--- src/rtl/dff_pipe.sv ---
// dff_pipe: elastic register pipeline of DEPTH stages with valid/ready
// flow control, bubble collapsing, synchronous flush and occupancy count.
// Ports:
//   clk      - rising-edge clock
//   rst      - asynchronous active-high reset
//   flush    - synchronous clear of all stage valid bits
//   d        - input data word
//   d_valid  - d holds a word to transfer
//   d_ready  - pipeline accepts d this cycle
//   q        - data register of the last stage
//   q_valid  - q holds a valid word
//   q_ready  - consumer accepts q this cycle
//   count    - number of valid stages
module dff_pipe #(
   parameter int unsigned      WIDTH     = 8,
   parameter int unsigned      DEPTH     = 4,
   parameter logic [WIDTH-1:0] RESET_VAL = '0
) (
   input  logic                       clk,
   input  logic                       rst,
   input  logic                       flush,
   input  logic [WIDTH-1:0]           d,
   input  logic                       d_valid,
   output logic                       d_ready,
   output logic [WIDTH-1:0]           q,
   output logic                       q_valid,
   input  logic                       q_ready,
   output logic [$clog2(DEPTH+1)-1:0] count
);

   localparam int unsigned CW = $clog2(DEPTH + 1);

   logic [DEPTH-1:0] v_q;
   logic [DEPTH-1:0] v_d;
   logic [WIDTH-1:0] data_q [DEPTH];
   logic [WIDTH-1:0] data_d [DEPTH];
   logic [CW-1:0]    count_q;
   logic [CW-1:0]    count_d;

   logic             d_ready_c;
   logic             q_valid_c;

   always_comb begin : next_c
      // r[i]: stage i can take a word this cycle; r[DEPTH] is the consumer
      logic [DEPTH:0] r;
      logic [DEPTH-1:0] adv;
      // up_v / up_data: valid and data offered to stage i from upstream
      logic [DEPTH:0] up_v;
      logic [WIDTH-1:0] up_data [DEPTH+1];
      logic in_x;
      logic out_x;

      r = '0;
      adv = '0;
      r[DEPTH] = q_ready;
      // Ready ripples from the output back to the input so a stage that
      // empties this cycle can be refilled in the same cycle.
      for (int i = int'(DEPTH) - 1; i >= 0; i--) begin
         adv[i] = v_q[i] & r[i+1];
         r[i] = ~v_q[i] | adv[i];
      end

      up_v = {v_q, d_valid};
      up_data[0] = d;
      for (int i = 0; i < int'(DEPTH); i++) begin
         up_data[i+1] = data_q[i];
      end

      d_ready_c = r[0] & ~flush & ~rst;
      q_valid_c = v_q[DEPTH-1] & ~flush;

      in_x = d_valid & d_ready_c;
      out_x = q_valid_c & q_ready;

      v_d = v_q;
      data_d = data_q;
      for (int i = 0; i < int'(DEPTH); i++) begin
         if (r[i] & up_v[i]) begin
            v_d[i] = 1'b1;
            data_d[i] = up_data[i];
         end else if (adv[i]) begin
            v_d[i] = 1'b0;
         end
      end

      count_d = count_q;
      unique case ({in_x, out_x})
         2'b10:   count_d = count_q + CW'(1);
         2'b01:   count_d = count_q - CW'(1);
         default: count_d = count_q;
      endcase

      // Flush drops every word in flight but leaves stored data alone.
      if (flush) begin
         v_d = '0;
         data_d = data_q;
         count_d = '0;
      end
   end

   always_ff @(posedge clk or posedge rst) begin
      if (rst) begin
         v_q <= '0;
         count_q <= '0;
         for (int i = 0; i < int'(DEPTH); i++) begin
            data_q[i] <= RESET_VAL;
         end
      end else begin
         v_q <= v_d;
         count_q <= count_d;
         for (int i = 0; i < int'(DEPTH); i++) begin
            data_q[i] <= data_d[i];
         end
      end
   end

   assign d_ready = d_ready_c;
   assign q_valid = q_valid_c;
   assign q = data_q[DEPTH-1];
   assign count = count_q;

endmodule

--- config.mk ---
export PLATFORM = asap7
export DESIGN_NAME = dff_pipe
export DESIGN_NICKNAME = d
export VERILOG_FILES = /design/src/rtl/dff_pipe.sv
export SDC_FILE = /design/constraint.sdc
export NUM_CORES = 1
export LEC_CHECK = 0
export ABC_AREA = 1
export BUFFER_PORTS_ARGS = -buffer_cell BUFx2_ASAP7_75t_R
export CAP_MARGIN = 5
export CORE_MARGIN = 2
export CORE_UTILIZATION = 58
export CORNER = TC
export CTS_BUF_LIST = BUFx16f_ASAP7_75t_R
export DETAILED_ROUTE_END_ITERATION = 8
export GPL_ROUTABILITY_DRIVEN = 0
export GPL_TIMING_DRIVEN = 1
export HOLD_SLACK_MARGIN = 6.0
export PLACE_DENSITY_LB_ADDON = 0.1
export SETUP_SLACK_MARGIN = 30.0
export SLEW_MARGIN = 15
export SYNTH_ARGS = -nofsm -noshare
export SYNTH_HDL_FRONTEND = slang
export SYNTH_SLANG_ARGS = --single-unit
--- constraint.sdc ---
# times in ps, capacitances in fF
create_clock -name clk -period 420 [get_ports clk]
set_clock_uncertainty 15 [all_clocks]
set_input_delay 42 -clock clk [delete_from_list [all_inputs] [get_ports clk]]
set_output_delay 42 -clock clk [all_outputs]
set_load 2 [all_outputs]
==> results.ini, run 1 <==
[outcome]
status=finished, final reports clean

[floorplanning]
floorplan.initialDensity_pct=60.0
die-area_um2=119
ios=26
die_x_um=10.9
fp.dieH_um=10.9
row_count=25
core_um2=46.3

[yosys]
syn_inst=184
synth.distinct_cells=27
avgSynthCellArea_um2=0.151
synth_seq_cells=39
ys_top_cells_by_area=DFFASRHQNx1 53%, NOR2x1 9.5%, AO21x1 7.2%
syn-cell-area_um2=27.8
synth.yosys.seq_area_share_pct=53.3
yosys.area.top_type=DFFASRHQNx1
yosysTopAreaCellShare_pct=53.3
yosysWarnings=1

[sta]
drv_slew=0
worstMarginPinSlew_ps=140
timing.final.crit_period_ps=351
rsz0062_at_grt=false
tns_ps=0
finalHoldViolCount=0
fin_crit_sh_pct=83.5
timing.fmax_ghz=2.85
timing.hold.ws_ps=9.52
fin_ws_ps=69.4
maxSlewHeadroom_pct=56.3
final-setup-viol-count=0

[clocking]
hold_buffers=0
cts_buffer_depth=2
clkTransAtPathRegs_ps=10
htreeDepth=2
cts_setup_buffers=0
cts_tree=built
cts.sinks=39
cts-root-buf=BUFx16f
cts_resized=0
clkLatencyLatePin_ps=39
numCtsBuffers=5

[route]
first_pass_iters=3
drc=0
final_antenna_net_count=0
wirelength_um=391
vias=1555
initialDrtViolationCount=46
viasPerCell=5.33
routedWlPerCell_um=1.34

[placement]
placed_cells=284
port_buffers=25
dpl_cell_area_um2=31.5
dpl_worst_slack_ps=70.8
place_hpwl_um=311

[setup_path]
rr_startpoint=v_q[3]
critPathCaptureType=flop
arrival_ps=355
rr_worst_depth=9
r2r_slack_ps=69
critPathRequiredTime_ps=424
cp_max_fo=6
worstSetupStartpointType=flop
crit_type=flop to flop
r2r-end=count[2]

[min_path]
hold_class=input port to flop
min_to=data_q[31]
hp-start=d[7]
min_path_cells=2

[finish]
antenna_cells=0
syn_to_final_growth_pct=19.8
instances_no_fill=292
drive_gt1_share_pct=22.7
layout_common_cells=39 x DFFASRHQNx1, 39 x TIEHIx1, 30 x NOR2x1
fin_nets=255
fin_area_um2=33.3
fin_util_pct=71.8

[power]
leakagePower_nw=20.8
finalPower_mw=0.324
power_density_nw_per_um2=9750
irDropWorstVdd_v=0.00408

[global_routing]
grt_overflow=0
grtUsageTotal_pct=4.20
grt_max_degree=29
grt_pass1_vias=1434
grt_pass1_wl_um=656

[run]
drv_cap=0

metal layers:
layer	track usage, %	vias to the layer above	routed length [um]
M7	0	-	0
M4	2.26	16	33
M6	0	0	0
M2	8.71	841	151
M1	-	631	-
M5	1.23	0	13
M3	8.29	67	192
state kept, by name, summed over array words and instances (netlist names):
signal / cells
v_q: 4
q: 8
count: 3
data_q: 24
cell type report:
class / instances / area (um^2)
clock buffers: 5 / 1.60
clock inverters: 3 / 0.146
fillers: 260 / 13.0
inverters: 27 / 1.28
multi-input cells: 102 / 10.3
flip-flops and latches: 39 / 14.8
well taps: 50 / 1.46
tie cells: 39 / 1.71
repair buffers: 27 / 2.00
power breakdown:
group          internal (mW)  switching [mW]
logic                 0.0321          0.0343
registers              0.120          0.0131
clock network         0.0835          0.0410
worst max-delay path by stage:
stage,startpoint,to,cells past startpoint
after floorplan,v_q[3],count[2],9
after global routing,v_q[3],count[2],9
after detailed placement,v_q[3],count[2],9
after global placement,v_q[3],count[2],9
final,v_q[3],count[2],9
after CTS,v_q[3],count[2],9
Yosys cell counts:
master       instances
OR3x1                1
TIEHIx1              1
NAND2x2              2
DFFASRHQNx1         39
BUFx6f               1
AO21x2               2
BUFx2               12
BUFx3                1
NOR2x2               1
NAND3x1              2
XOR2x2               1
AO21x1              23
NOR2x1              30
OA211x2              1
FAx1                 1
AND2x4               1
NAND3x2              1
BUFx12f              1
OA21x2              10
AND2x2               2
OAI21x1              6
XOR2x1               1
AND3x1               1
AOI21x1              4
NAND2x1             12
INVx1               26
INVx8                1
worst max-delay path, cell delays in order, from the launching register on:
cell and delay (ps):
DFFASRHQNx1 71, NOR2x2 31, NAND3x2 21, OAI21x1 17, OAI21x1 42, FAx1 34
XOR2x2 44, XOR2x1 23, NAND2x1 17, NAND2x2 12
kinds of logic (layout without fill, tap and decap cells):
| kind of cell | Yosys count | in the layout | synth area share [%] |
|---|---|---|---|
| buf+inv | 42 | 62 | 9.56 |
| flops | 39 | 39 | 53.3 |
| fa+ha+maj | 1 | 1 | 0.735 |
| compound gates | 46 | 46 | 16.3 |
| other cells | 1 | 39 | 0.158 |
| simple gates | 53 | 53 | 18.8 |
| xor+xnor | 2 | 2 | 1.21 |
Note: power is estimated with default switching activity, not from simulation.
==> run 2: changes to the inputs <==
==> constraint.sdc (replaced) <==
# times in ps, capacitances in fF
create_clock -name clk -period 330 [get_ports clk]
set_clock_uncertainty 15 [all_clocks]
set_input_delay 33 -clock clk [delete_from_list [all_inputs] [get_ports clk]]
set_output_delay 33 -clock clk [all_outputs]
set_load 2 [all_outputs]
==> results.ini, run 2 (synthesized netlist as in run 1, its figures left out) <==
[finish]
regMostFlops=data_q  ; unchanged
largest_register_ffs=24  ; unchanged
fin_area_um2=34.7  ; was 33.3 um^2
antenna_cells=0  ; unchanged
fin_nets=272  ; was 255
syn_to_final_growth_pct=25.0  ; was 19.8%
fin_util_pct=75.0  ; was 71.8%
drive_gt1_share_pct=29.0  ; was 22.7%
layout_common_cells=39 x DFFASRHQNx1, 39 x TIEHIx1, 33 x BUFx2  ; was 39 x DFFASRHQNx1, 39 x TIEHIx1, 30 x NOR2x1
multiInputGateArea_um2=10.3  ; unchanged
fillers=244  ; was 260
regArea_um2=14.8  ; unchanged

[route]
routedWlPerCell_um=1.32  ; was 1.34 um
initialDrtViolationCount=20  ; was 46
viasPerCell=5.27  ; was 5.33
wirelength_um=409  ; was 391 um
final_antenna_net_count=0  ; unchanged
vias=1628  ; was 1555
drc=0  ; unchanged
first_pass_iters=3  ; unchanged

[setup_path]
critPathCaptureType=flop  ; unchanged
cp_max_fo=2  ; was 6
arrival_ps=298  ; was 355 ps
rr_worst_depth=10  ; was 9
crit_type=flop to flop  ; unchanged
worstSetupStartpointType=flop  ; unchanged
critPathRequiredTime_ps=335  ; was 424 ps

[sta]
finalHoldViolCount=0  ; unchanged
fin_ws_ps=36.3  ; was 69.4 ps
worstMarginPinSlew_ps=136  ; was 140 ps
tns_ps=0  ; unchanged
drv_slew=0  ; unchanged
final-setup-viol-count=0  ; unchanged
fin_crit_sh_pct=89.0  ; was 83.5%
timing.fmax_ghz=3.41  ; was 2.85 GHz
maxSlewHeadroom_pct=57.5  ; was 56.3%
timing.final.crit_period_ps=294  ; was 351 ps
rsz0062_at_grt=true  ; was false

[floorplanning]
ios=26  ; unchanged
fp.dieH_um=10.9  ; unchanged
die_x_um=10.9  ; unchanged
core_um2=46.3  ; unchanged
die-area_um2=119  ; unchanged
row_count=25  ; unchanged
floorplan.initialDensity_pct=60.0  ; unchanged

[min_path]
min_path_cells=3  ; was 2
hold_class=input port to flop  ; unchanged

[placement]
dpl_cell_area_um2=31.9  ; was 31.5 um^2
dpl_worst_slack_ps=17.7  ; was 70.8 ps
place_hpwl_um=312  ; was 311 um
port_buffers=25  ; unchanged

[outcome]
status=finished, final reports clean  ; unchanged

[global_routing]
grt_pass1_vias=1632  ; was 1434
grtUsageTotal_pct=4.44  ; was 4.20%
grt_overflow=0  ; unchanged
grt_max_degree=21  ; was 29
grt_pass1_wl_um=701  ; was 656 um

[power]
irDropWorstVdd_v=0.00506  ; was 0.00408 V
finalPower_mw=0.420  ; was 0.324 mW
power_density_nw_per_um2=12100  ; was 9750 nW/um^2
leakagePower_nw=23.1  ; was 20.8 nW

[run]
drv_cap=0  ; unchanged

[clocking]
cts_buffer_depth=2  ; unchanged
htreeDepth=2  ; unchanged
cts.sinks=39  ; unchanged
clkLatencyLatePin_ps=40  ; was 39 ps
cts-root-buf=BUFx16f  ; unchanged
numCtsBuffers=5  ; unchanged
cts_tree=built  ; unchanged
clkTransAtPathRegs_ps=10  ; about the same

## run 2: changes by cell type in the layout (fill, tap and decap cells not counted)
cell | previous run | this run
BUFx2 | 25 | 33
BUFx3 | 2 | 11
INVx1 | 28 | 25
INVx2 | 1 | 2
INVx3 | 0 | 2
## run 2: power breakdown
group / internal [mW] / total (mW) / switching [mW]
clock: 0.107 / 0.163 / 0.0554
combinational: 0.0431 / 0.0875 / 0.0443
sequential: 0.153 / 0.169 / 0.0165
## run 2: through the flow
stage / instances / hold WS [ps]
floorplan: 222 / 25.9
global placement: 288 / 42.7
detailed placement: 288 / 42.8
CTS: 309 / 12.4
global route: 309 / 12.5
finish: 309 / 12.7
## run 2: layout make-up
cell class	instances	area share (%)
inverter	27	3.78
multi-input combinational	102	29.6
clock inverter	3	0.546
sequential	39	42.6
timing repair buffer	44	9.71
clock buffer	5	4.62
tie	39	4.92
tap	50	4.20
## run 2: path summary, 6_finish.rpt
check                             end        from  slack [ps]
setup / recovery             count[2]      v_q[3]          36
hold / removal                 v_q[1]       flush          13
setup reg to reg             count[2]      v_q[3]          36
hold reg to reg            data_q[12]  data_q[20]          52
max in group asynchronous    count[2]         rst         256
min in group asynchronous   data_q[8]         rst          21
## run 2: routing by layer
layer,vias up,wire length (um),track usage (%)
M7,-,0,0
M6,0,0,0
M5,0,15,1.43
M4,16,34,2.39
M3,66,208,9.51
M2,882,151,8.23
M1,664,-,-
## run 2: worst max-delay path, cell delays in order, from the launching register on
cell and delay [ps]:
DFFASRHQNx1 65, BUFx3 25, INVx1 9, NAND2x1 17, NOR2x1 15, OAI21x1 15
FAx1 23, XOR2x2 41, XOR2x1 23, NAND2x1 15, NAND2x2 12
## run 2: repair_timing
action | 4_1_cts | 5_1_grt
hold buffers | 8 | 0
cloned | 0 | 0
setup buffers | 5 | 0
gates resized for setup | 2 | 0
setup endpoints to repair | 1 | 1
hold endpoints to repair | 8 | 0
pin swaps | 2 | 1
